<file path="src/rtl/reg_pipeline_elastico.sv">
// Elastic register pipeline: PROF chained 2-entry skid stages carrying a TAM-bit
// word with valid/ready on both ends. Every stage's upstream ready is a register
// bit, so backpressure never ripples combinationally through the chain. Global
// parada freezes everything, limpar flushes all entries, and ocupacao reports
// how many words the chain currently holds.
module reg_pipeline_elastico #(
  parameter int TAM   = 32,
  parameter int PROF  = 2,
  parameter int ZERAR = 1,
  localparam int OCW  = $clog2(2 * PROF + 1)
) (
  input  logic           clock,
  input  logic           reset_n,
  input  logic           parada,
  input  logic           limpar,
  input  logic           entrada_valida,
  input  logic [TAM-1:0] entrada,
  output logic           entrada_pronta,
  output logic           saida_valida,
  output logic [TAM-1:0] saida,
  input  logic           saida_pronta,
  output logic [OCW-1:0] ocupacao
);

  // Stage state encodes (main_v, skid_v); (0,1) cannot be reached.
  typedef enum logic [1:0] {
    VAZIO = 2'b00,
    UM    = 2'b10,
    CHEIO = 2'b11
  } estado_t;

  estado_t        est_q  [PROF];
  estado_t        est_d  [PROF];
  logic [TAM-1:0] main_q [PROF];
  logic [TAM-1:0] main_d [PROF];
  logic [TAM-1:0] skid_q [PROF];
  logic [TAM-1:0] skid_d [PROF];
  logic [TAM-1:0] in_dat [PROF];

  logic [PROF-1:0] in_v;
  logic [PROF-1:0] pronta_inf;
  logic [PROF-1:0] aceita;
  logic [PROF-1:0] entrega;

  logic [OCW-1:0] ocup_d;
  logic [OCW-1:0] ocup_q;

  // Chain wiring: each stage feeds from the previous main register and sees the
  // next stage's registered ready; parada blocks every transfer.
  always_comb begin
    in_v[0]          = entrada_valida;
    in_dat[0]        = entrada;
    pronta_inf[PROF-1] = saida_pronta;
    for (int k = 1; k < PROF; k++) begin
      in_v[k]         = est_q[k-1][1];
      in_dat[k]       = main_q[k-1];
      pronta_inf[k-1] = !est_q[k][0];
    end
    for (int k = 0; k < PROF; k++) begin
      aceita[k]  = in_v[k] & !est_q[k][0] & !parada;
      entrega[k] = est_q[k][1] & pronta_inf[k] & !parada;
    end
  end

  // Next-state of every skid stage and the occupancy it implies.
  always_comb begin
    // NOTE: every output of this block gets a default first so no path leaves a
    // value unassigned, which would otherwise infer a latch.
    ocup_d = '0;
    for (int k = 0; k < PROF; k++) begin
      est_d[k]  = est_q[k];
      main_d[k] = main_q[k];
      skid_d[k] = skid_q[k];
      case (est_q[k])
        VAZIO: begin
          if (aceita[k]) begin
            est_d[k]  = UM;
            main_d[k] = in_dat[k];
          end
        end
        UM: begin
          if (aceita[k] && entrega[k]) begin
            main_d[k] = in_dat[k];
          end else if (aceita[k]) begin
            est_d[k]  = CHEIO;
            skid_d[k] = in_dat[k];
          end else if (entrega[k]) begin
            est_d[k] = VAZIO;
          end
        end
        CHEIO: begin
          if (entrega[k]) begin
            est_d[k]  = UM;
            main_d[k] = skid_q[k];
          end
        end
        default: est_d[k] = VAZIO;
      endcase
      ocup_d = ocup_d + OCW'(est_d[k][1]) + OCW'(est_d[k][0]);
    end
  end

  // State register: async reset, then flush, then normal (parada-gated) update.
  always_ff @(posedge clock or negedge reset_n) begin
    // NOTE: sequential state is written with non-blocking assignments so every
    // register samples pre-edge values regardless of statement order.
    if (!reset_n) begin
      // NOTE: the data registers are reset as well, so saida reads 0 straight
      // out of reset instead of an unknown value.
      for (int k = 0; k < PROF; k++) begin
        est_q[k]  <= VAZIO;
        main_q[k] <= '0;
        skid_q[k] <= '0;
      end
      ocup_q <= '0;
    end else if (limpar) begin
      for (int k = 0; k < PROF; k++) begin
        est_q[k] <= VAZIO;
        if (ZERAR != 0) begin
          main_q[k] <= '0;
          skid_q[k] <= '0;
        end
      end
      ocup_q <= '0;
    end else begin
      for (int k = 0; k < PROF; k++) begin
        est_q[k]  <= est_d[k];
        main_q[k] <= main_d[k];
        skid_q[k] <= skid_d[k];
      end
      ocup_q <= ocup_d;
    end
  end

  assign saida_valida   = est_q[PROF-1][1] & !parada;
  assign entrada_pronta = !est_q[0][0] & !parada;
  assign saida          = main_q[PROF-1];
  assign ocupacao       = ocup_q;

endmodule

</file>
<file path="config.mk">
export PLATFORM = ihp-sg13g2
export DESIGN_NAME = reg_pipeline_elastico
export DESIGN_NICKNAME = d
export VERILOG_FILES = /design/src/rtl/reg_pipeline_elastico.sv
export SDC_FILE = /design/constraint.sdc
export NUM_CORES = 1
export LEC_CHECK = 0
export ABC_AREA = 1
export BUFFER_PORTS_ARGS = -buffer_cell sg13g2_buf_2
export CAP_MARGIN = 20
export CORE_MARGIN = 20
export CORE_UTILIZATION = 62
export CTS_CLUSTER_DIAMETER = 100
export DETAILED_ROUTE_END_ITERATION = 8
export PLACE_DENSITY = 0.86
export SYNTH_ARGS = -nofsm -noshare
export SYNTH_HDL_FRONTEND = slang
export SYNTH_SLANG_ARGS = --single-unit
</file>
<file path="constraint.sdc">
create_clock -name clock -period 2.2 [get_ports clock]
set_clock_uncertainty 0.15 [all_clocks]
set_input_delay 0.33 -clock clock [delete_from_list [all_inputs] [get_ports clock]]
set_output_delay 0.33 -clock clock [all_outputs]
set_load 0.1 [all_outputs]
</file>
-- Yosys cells after proc, flatten, opt, wreduce, memory -nomap -nowiden
Index checks and enable logic that the tools add are counted.
- flip-flop bits (word level): 135
- word-level logic and storage cells: 75
- add/sub/neg operators: 3
- equal/unequal tests: 12
- muxes and demuxes: 28
- bitwise operators: 8
- reductions and logical operators: 17
- operators with widths (operator ; count):
    $mux W32 ; 10
    $pmux W32 S3 ; 2
    $mux W64 ; 2
    $mux W2 ; 10
    $ne A3 B3 Y1 const B ; 6
    $pmux W2 S3 ; 2
    $and A1 B1 Y1 ; 8
    $eq A2 B2 Y1 const B ; 4
    $reduce_and A4 Y1 ; 2
    $reduce_bool A2 Y1 ; 4
    $reduce_bool A4 Y1 ; 2
    $reduce_and A3 Y1 ; 2
    $logic_not A2 Y1 ; 2
    $mux W4 ; 1
    $ne A2 B2 Y1 const B ; 2
    $add A2 B1 Y3 ; 1
    $add A3 B1 Y3 ; 1
    $logic_not A1 Y1 ; 3
    $mux W3 ; 1
    $add A1 B1 Y2 ; 1
    $logic_and A1 B1 Y1 ; 2

-- Longest topological paths before layout
Gate-level depths: netlist of the first run.
- word-level depth: 11
- gate-level depth with buffers: 10

-- Least setup slack after synthesis of the first run
OpenSTA, ideal clock, no wires.
- path type: input-to-reg
- start point: input parada
- end point: register main_q, in the netlist in_dat[27]
- library setup time: 122 ps
- arrival: 1616 ps
- required time: 1928 ps
- path slack: 312 ps
- cell stages on the path: 10
- cells stage by stage: nor2_1 nand2_1 nand2_2 inv_1 nor2_2 buf_4 nor2_2 inv_4 buf_8 o21ai_1
- longest elaborated chain between the ends: 5
- elaborated cells between the ends (all ways): 8
- classes of those cells: eq/ne (3); bitwise (2); reduce/logical (3)
- RTL lines (what ; line ; source):
    from (decl) ; 14 ; input logic parada,
    $logic_not A1 Y1 * ; 60, 61 ;
    $and A1 B1 Y1 (on tied branches) ; 60, 61 ;
    $logic_and A1 B1 Y1 ; 82 ; if (aceita[k] && entrega[k]) begin
    $ne A3 B3 Y1 (no line) ; n/a ;
    $reduce_and A4 Y1 (no line) * ; n/a ;
    to (signal, indexed assignment) ; 128 ; main_q[k] <= main_d[k];
    to (decl) ; 34 ; logic [TAM-1:0] main_q [PROF];
Mark *: on every way between the ends. The rest lies on a longest branch, timed or not.
A chain may end at the register's enable or synchronous reset.

-- Worst setup path after layout of the first run
- start point: register est_q[2] (netlist name)
- end point: register main_q, in the netlist in_dat[4]
- longest elaborated chain between the ends: 6
- elaborated cells between the ends (all ways): 14
- classes of those cells: eq/ne (5); mux (2); bitwise (2); reduce/logical (5)
- RTL lines (what ; line ; source):
    from (decl) ; 32 ; estado_t est_q [PROF];
    from (signal, indexed assignment) ; 127 ; est_q[k] <= est_d[k];
    $logic_not A1 Y1 ; 60 ; aceita[k] = in_v[k] & !est_q[k][0] & !parada;
    $and A1 B1 Y1 (2 in series) ; 60 ;
    $logic_and A1 B1 Y1 ; 82 ;
    $ne A3 B3 Y1 (no line) ; n/a ;
    $reduce_and A4 Y1 (no line) ; n/a ;
Several ways; a longest one is shown, not always the timed one.

==> results of run 1 <==
==> what timing repair did <==
item,in CTS,in global routing
gates resized for setup,0,0
endpoints found under the hold margin,34,0
hold buffers,33,0
==> tightest hold or removal path, cell delays in order <==
cell    delay, ns
buf_2        0.11
nor3_1       0.06
a21o_1       0.07
==> cell usage in the layout (no fill, tap or decap), drive strengths merged <==
master       Yosys  routed
nand3b           1       1
and2             3       3
inv            100     107
nand2b           2       2
a21o             3       3
a21oi           32      32
o21ai          174     174
nor2b            4       4
dfrbpq         135     135
nand2          142     142
nand3           55      55
buf             49     216
nor3             5       5
nor2            33      33
dlygate4sd3      0      33
==> routing by layer <==
metal   wire length (um)  GRT usage [%]  vias to the layer above  share of wire [%]
Metal1                 -              -                     2904                  -
Metal2             11600           25.2                     2666                 51
Metal3             10200           15.8                      195                 45
Metal4               943          0.146                        2                4.2
Metal5                10              0                        -              0.044
==> cells by family (layout without fill, tap and decap cells) <==
family	after synthesis	in the layout
AND/OR/NAND/NOR	245	245
flip-flops	135	135
buffers and inverters	149	356
AO/OA/AOI/OAI	209	209
==> registers in the layout (all words and copies together) (netlist names) <==
register,cells
in_dat,32
ocupacao,3
saida,32
skid_q,64
est_q,4
==> power by group <==
part	total [mW]	switching, mW	internal, mW
clock	1.79	0.701	1.09
combinational	0.343	0.228	0.115
sequential	3.40	0.0193	3.38
==> worst max path at each step <==
stage                 end  slack, ns  cells after the start
4_1_cts          saida[6]       0.59                      6
5_1_grt          saida[6]       0.45                      6
3_3_place_gp    saida[13]       0.59                      9
3_5_place_dp    saida[10]       0.50                      8
2_1_floorplan  in_dat[27]       0.31                     10
6_report        in_dat[4]       0.57                      8
==> area by class of cell <==
cell class / count / share of cell area, %
inverters: 100 / 4.19
flip-flops and latches: 135 / 47.7
repair buffers: 200 / 13.8
clock inverters: 7 / 0.275
clock buffers: 49 / 6.18
multi-input cells: 454 / 27.9
==> through the flow <==
| step | area [um^2] | utilization [%] | worst slack, ns | std cells |
|---|---|---|---|---|
| 6_report | 13900 | 77.1 | 0.574 | 945 |
| 5_1_grt | 13900 | 77.1 | 0.445 | 945 |
| 4_1_cts | 13900 | 77.1 | 0.589 | 945 |
| 3_5_place_dp | 12400 | 69.1 | 0.502 | 856 |
| 3_3_place_gp | 12400 | 69.1 | 0.592 | 856 |
| 2_1_floorplan | 11500 | - | 0.312 | 738 |
==> results.md, run 1 <==
- Post-synthesis xor/xnor area fraction: 0%
- IO buf count: 74
- Power Density: 399 nW/um^2
- DRT iter0 DRCs: 333
- First-pass GRT wire length: 36.6 mm
- CP Class: register to register
- Worst hold path startpoint: limpar
- Layout Nets: 978
- Top_reg_cell synth: dfrbpq_1
- Final period utilization: 73.9%
- Type of origin of the critical path: register
- DRT Pass-1 Iters: 4
- Top-area cell type share of the netlist area: a little under three fifths
- Slew headroom: approximately 90%
- Maximum fanout along the worst path: 8
- Via density: 6.10
- Simple-Gate Fraction of Synth Area: 16.9%
- Remaining antenna violation count after routing: 0
- Max stage delay on crit path: 0.23 ns
- Seq/Total Area, Yosys: 57.3%
- Max-fanout violation count: 1
- Family with the most delay on the worst path: simple AND/OR/NAND/NOR gates
- Top post-synthesis cells by area: dfrbpq_1 57%, o21ai_1 14%, nand2_1 8.6%, inv_1 4.4%, nand3_1 4.3%
- Number of max-cap violations: 0
- Hold path depth: 3
- Post-CTS Setup Inserts: 0
- Status: finished with violations
- Crit path launch: est_q[2]
- Clock sinks: 135
- Pleak: 362 nW
- HP Class: input port to register
- Clock buffer count from CTS: 49
- Arrival time worst endpoint: 1.75 ns
- R2R depth: 8
- Critical path, cell by cell: nand2_1 -> nand2_2 -> inv_1 -> nor2_2 -> buf_1 -> buf_1 -> nand3_1 -> o21ai_1
- H-tree levels: 5
- Footprint of the multi-input gates: 3860 um^2
- Most frequent CP cell: buf_1
- Clk buf depth: 3
- Post-Syn Area: 11500 um^2
- Hold Vio Cnt, Final: 0
- Final hold slack: 0.0291 ns
- Wire per inst: 24.0 um
- Setup TNS: 0 ns
- Most common cell in the netlist: o21ai_1
- Final wirelength: 22.7 mm
- Root Buffer: buf_4
- Total core area: 18000 um^2
- Syn avg cell area: 15.6 um^2
- WHS Endpoint: skid_q[0]
- Post-synthesis mux area share: 0%
- Post-Syn Nets: between 700 and 800
- Warnings from Yosys: 1
- WP buf/inv: 3
- Setup crit end kind: register
- Crit-path slowest cell: dfrbpq_1
- GP Congestion: between 0.5 and 0.6
- Initial antenna violation count: 0
- Largest net degree at the start of global routing: 17
- Die extent in y: around 180 um
- Yosys reg bits: approximately 140
- Well-Tap Cells: 0
- Area Growth Syn to Fin: 20.1%
- Total power draw: 5.54 mW
- R2r endpoint: in_dat[4]
- Worst slew pin tran: 0.271 ns
- Clock slew at reported path FFs: around 0.04 ns
- Vias in the first global route: just under 6000
- FMAX: 615 MHz
- Netlist cell types: 23
- Post-detail-place hpwl: 16.3 mm
- Final min period: around 1.6 ns
- Total die area: a little over 30000 um^2
- Top cells by instance count after synthesis: 174 x o21ai_1, 137 x nand2_1, 135 x dfrbpq_1
- Fillcell total: 702
- Register Area: 6610 um^2
- Die Wd: about 180 um
- Flop-to-flop setup slack: ~0.57 ns
- Drt drc: 0
- Routed via count: 5767
- IO Pins: 75
- Violated checks: fanout limit
- RSZ-0062 raised after global routing: no
- Yosys top cell by area: dfrbpq_1
- Main combinational cell family by area after synthesis: simple AND/OR/NAND/NOR gates
- Maximum VDD drop: 4.72 mV
- Share of cells above drive strength 1: between 10% and 20%
- Initial Utilization: 64.2%
- Compound-cell area share of the yosys netlist: 16.6%
- Slew Limit Fails: 0
- Total grt overflow: 0
- Antenna Cells: 0
- Post-Syn Instances: between 700 and 800
- Rows: 35
- Required @ worst endpoint: 2.33 ns
- TritonCTS clock tree: done
- RR Startpoint: est_q[2]
- Clock Latency Late Sink: 0.43 ns
- GR Util All Layers: 10.0%
- Final setup viols: 0
No activity file was read; power rests on OpenSTA's default activity.
==> run 2, diff against run 1 <==
- CORE_UTILIZATION: 62 -> 58
- PLACE_DENSITY: 0.86 -> 0.81
- clock period: 2.2 -> 1.5 ns (I/O delays scaled with it)
==> run 2 against run 1 <==
Effect of this change: the run still ends with fanout limit unresolved; non-clock buffer count grew 15; clock power rose by 150%; sequential share of layout area shrank 3.2 points.
==> results.md, run 2 (synthesis results as in run 1) <==
- Wire per inst: 23.8 um
- Total power draw: 10.0 mW
- Type of origin of the critical path: register
- Initial Utilization: 60.3%
- Routing usage on Metal4: 0.177%
- Clock Latency Late Sink: about 0.38 ns
- Required @ worst endpoint: 1.59 ns
- Fillcell total: 740
- Most flop-heavy register: skid_q
- Root Buffer: buf_8
- Max-fanout violation count: 1
- Antenna Cells: 0
- GP Congestion: 0.526
- RSZ-0062 raised after global routing: no
- Clk buf depth: 3
- Final setup viols: 0
- Maximum VDD drop: 6.24 mV
- FMAX: 699 MHz
- DRT iter0 DRCs: 312
- IO buf count: 74
- Well-Tap Cells: 0
- Most frequent cells in the layout: 174 x o21ai_1, 136 x nand2_1, 135 x dfrbpq_1
- Routed wl Metal3: 10.2 mm
- WL Metal4: a little over 800 um
- Initial antenna violation count: 0
- Largest register FFs: 64
- Non-filler cells in the finished layout: 960
- Violated checks: fanout limit
- Worst slack at placement: 0.0237 ns
- Final min period: approximately 1.4 ns
- Pleak: 399 nW
- DRT Pass-1 Iters: 4
- Status: finished with violations
- Layout Nets: 993
- Setup crit end kind: register
- Remaining antenna violation count after routing: 0
- Arrival time worst endpoint: 1.52 ns
- Metal3 usage: 14.9%
- Clock slew at reported path FFs: 0.03 ns
- Maximum fanout along the worst path: 8
- Clock buffer count from CTS: 49
- Grt Metal2 use: 23.7%
- CP Class: register to register
- Placed Cells: 872
- HP Class: input port to register
- TritonCTS clock tree: done
- Commonest non-fill, non-tap cell in the layout: o21ai_1
- Metal2 Wirelength: between 10 and 15 mm
- Total grt overflow: 0
- Final wirelength: 22.9 mm
- Power Density: 673 nW/um^2
- First-pass GRT wire length: between 30 and 40 mm
- Hold Vio Cnt, Final: 0
- Area Growth Syn to Fin: 28.8%
- Slew Limit Fails: 0
- IO Pins: 75
- Share of cells above drive strength 1: 18.1%
- GR Util All Layers: 9.44%
- Total core area: between 15000 and 20000 um^2
- Number of max-cap violations: 0
- H-tree levels: 5
- Setup TNS: 0 ns
- Clock sinks: 135
- Crit path setup slack, layout: 0.0689 ns
- Final hold slack: 0.0370 ns
- Drt drc: 0
- Largest net degree at the start of global routing: 17
- Die Wd: 181 um
- Busiest metal layer after global routing: Metal2
- Vias in the first global route: 5719
- Rows: 36
- Worst slew pin tran: 0.386 ns
- Final period utilization: a little over nine tenths
- Total die area: 32800 um^2
- Slew headroom: 84.6%
- Routed via count: 5797
- Post-detail-place hpwl: ~16 mm
- Die extent in y: 181 um
- Via density: 6.04
run 2: through the flow:
stage | area [um^2] | util (%)
3_3_place_gp | 12800 | 66.8
6_report | 14900 | 77.7
2_1_floorplan | 11500 | -
3_5_place_dp | 12800 | 66.9
5_1_grt | 14900 | 77.7
4_1_cts | 14900 | 77.7
run 2: area by class of cell:
cell class / instances / area, um^2 / share of cell area (%)
sequential: 135 / 6610 / 44.5
inverter: 100 / 581 / 3.91
timing repair buffer: 215 / 2260 / 15.2
clock buffer: 49 / 1500 / 10.1
multi-input combinational: 454 / 3870 / 26.0
clock inverter: 7 / 38.1 / 0.256
run 2: critical path: stages (launching register included):
cell,delay [ns]
dfrbpq_1,0.23
nand3_1,0.19
nand2_1,0.11
nand2_1,0.19
buf_8,0.14
buf_4,0.08
buf_1,0.13
nand3_1,0.06
o21ai_1,0.04
run 2: what timing repair did:
action                                  CTS  global route
hold buffers                             32             0
endpoints found under the hold margin    54             0
setup buffers                             0             0
endpoints found under the setup margin    0             1
resized for setup                         0             1
run 2: final timing paths:
check | startpoint | end | slack (ns) | cells past startpoint
max | est_q[3] | saida[27] | 0.07 | 8
min | limpar | skid_q[3] | 0.04 | 3
max reg2reg | est_q[3] | saida[27] | 0.07 | 8
min reg2reg | saida[19] | saida[19] | 0.13 | 2
max in group asynchronous | reset_n | skid_q[19] | 0.76 | 3
min in group asynchronous | reset_n | saida[12] | 0.09 | 2
run 2: per-layer routing:
metal	up-vias	share of wire [%]
Metal5	-	0
Metal4	0	3.6
Metal3	160	45
Metal2	2690	52
Metal1	2947	-
run 2: power by group:
part / internal, mW / switching [mW]
clock: 3.17 / 1.30
sequential: 4.98 / 0.0275
combinational: 0.196 / 0.339
total: 8.34 / 1.66
==> run 3, diff against run 2 <==
- CTS_BUF_LIST: not set -> sg13g2_buf_16
==> run 3 against run 2 <==
Effect of this change: the run still ends with fanout limit unresolved; clock power increased by 42%; worst hold slack got worse by 0.019 ns; utilization increased by 3.7 points; power increased by 19%; register-to-register slack about the same; largest cell class unchanged; highest routed layer is now Metal5.
==> results.md, run 3 (synthesis results as in run 1) <==
- Layout Nets: 992
- Design Area, Final: 15600 um^2
- Final period utilization: ~96%
- Area Growth Syn to Fin: 34.9%
- Crit path launch: est_q[3]
- Die Wd: about 180 um
- HP Class: input port to register
- RSZ-0062 raised after global routing: no
- Clock buffer count from CTS: about 50
- Metal2 Wirelength: 12.9 mm
- Sequential share of power: 42.2%
- Type of origin of the critical path: register
- Antenna Cells: 0
- Final setup viols: 0
- Hold Vio Cnt, Final: 0
- Routed via count: 5964
- Setup TNS: 0 ns
- R2R depth: 8
- Final min period: 1.44 ns
- Clock slew at reported path FFs: 0.02 ns
- WP buf/inv: 3
- Comb pwr share: 4.6%
- Routed wl Metal3: 10.6 mm
- Slew Limit Fails: 0
- Total grt overflow: 0
- Remaining antenna violation count after routing: 0
- Worst hold path startpoint: entrada[22]
- Initial Utilization: roughly three fifths
- Slew headroom: 85.0%
- Commonest non-fill, non-tap cell in the layout: o21ai_1
- Fillcell total: about 630
- Final wirelength: 25.1 mm
- Hold path depth: 3
- Share of cells above drive strength 1: a little under a fifth
- Flop-to-flop setup slack: 0.06 ns
- IO Pins: 75
- Clock Latency Late Sink: 0.29 ns
- Max stage delay on crit path: 0.24 ns
- Arrival time worst endpoint: ~1.5 ns
- Sw frac: 16.6%
- Final hold slack: 0.0179 ns
- Critical path, cell by cell: nand3_1 -> nand2_1 -> nand2_1 -> buf_8 -> buf_4 -> buf_1 -> nand3_1 -> o21ai_1
- Violated checks: fanout limit
- Total core area: 19100 um^2
- Via density: between 6 and 7
- Root Buffer: buf_16
- Crit-path slowest cell: dfrbpq_1
- DRT Pass-1 Iters: 5
- Internal: just under 10 mW
- Post-detail-place hpwl: 16.1 mm
- Max-fanout violation count: 1
- Power Density: approximately 760 nW/um^2
- WL Metal4: 1.52 mm
- H-tree levels: 5
- Die extent in y: 181 um
- Largest net degree at the start of global routing: 17
- DRT iter0 DRCs: 409
- Initial antenna violation count: 0
- Vias in the first global route: about 5900
- Status: finished with violations
- Cell depth of the worst setup path: 8
- Rows: 36
- RR Startpoint: est_q[3]
- First-pass GRT wire length: 39.5 mm
- Pleak: 388 nW
- FMAX: 692 MHz
- Total die area: 32800 um^2
- Wire per inst: 26.2 um
- Well-Tap Cells: 0
- Setup crit end kind: register
- Most frequent cells in the layout: 174 x o21ai_1, 136 x nand2_1, 135 x dfrbpq_1
- Dpl cell area: 12800 um^2
- Worst slew pin tran: 0.375 ns
- Clock sinks: 135
- TritonCTS clock tree: done
- GR Util All Layers: 10.3%
- Family with the most delay on the worst path: simple AND/OR/NAND/NOR gates
- R2r endpoint: saida[27]
- Maximum VDD drop: ~7.5 mV
- IO buf count: 74
- Drt drc: 0
- Part of the power in the clock network: about 53%
- GP Congestion: 0.526
- Maximum fanout along the worst path: 8
- Psw: just under 2 mW
- Largest register FFs: 64
- WHS Endpoint: skid_q[54]
- Number of max-cap violations: 0
- Clk buf depth: 3
- Required @ worst endpoint: 1.50 ns
- CP Class: register to register
- Most flop-heavy register: skid_q
-- run 3: stage by stage --
stage,cells,util [%],setup slack [ns],power [mW]
6_report,959,81.4,0.0551,11.9
5_1_grt,959,81.4,0.0150,12.1
4_1_cts,959,81.3,0.0928,11.9
3_5_place_dp,872,66.9,0.0237,5.52
3_3_place_gp,871,66.8,0.0834,5.50
2_1_floorplan,738,-,0.0615,5.31
-- run 3: worst max path at each step --
| stage | end | slack (ns) |
|---|---|---|
| 6_report | saida[27] | 0.06 |
| 5_1_grt | in_dat[17] | 0.01 |
| 4_1_cts | in_dat[17] | 0.09 |
| 3_5_place_dp | saida[31] | 0.02 |
| 3_3_place_gp | skid_q[23] | 0.08 |
| 2_1_floorplan | in_dat[27] | 0.06 |
-- run 3: per-layer routing --
| layer | share of wire (%) | GRT usage [%] |
|---|---|---|
| Metal2 | 51 | 26.9 |
| Metal3 | 42 | 15.4 |
| Metal4 | 6.1 | 0.286 |
| Metal5 | 0.068 | 0 |
-- run 3: worst register-to-register path: stages (launching register included) --
cell	delay, ns
dfrbpq_1	0.24
nand3_1	0.17
nand2_1	0.09
nand2_1	0.18
buf_8	0.14
buf_4	0.08
buf_1	0.13
nand3_1	0.08
o21ai_1	0.07
-- run 3: layout make-up --
cell class	instances	area, um^2	area share [%]
sequential	135	6610	42.5
multi-input combinational	454	3870	24.8
timing repair buffer	214	2250	14.4
clock buffer	49	2220	14.3
inverter	100	581	3.73
clock inverter	7	38.1	0.245
-- run 3: power groups by stage --
stage               clock network [mW]  registers [mW]  logic (mW)
global route                      6.53            5.02       0.586
finish                            6.33            5.01       0.542
floorplan                            0            5.11       0.195
global placement                     0            5.04       0.460
detailed placement                   0            5.04       0.474
CTS                               6.34            5.01       0.536
-- run 3: repair_timing --
action	4_1_cts	5_1_grt
setup buffers	0	0
hold endpoints to repair	31	0
endpoints found under the setup margin	0	1
hold buffers	31	0
resized for setup	0	1
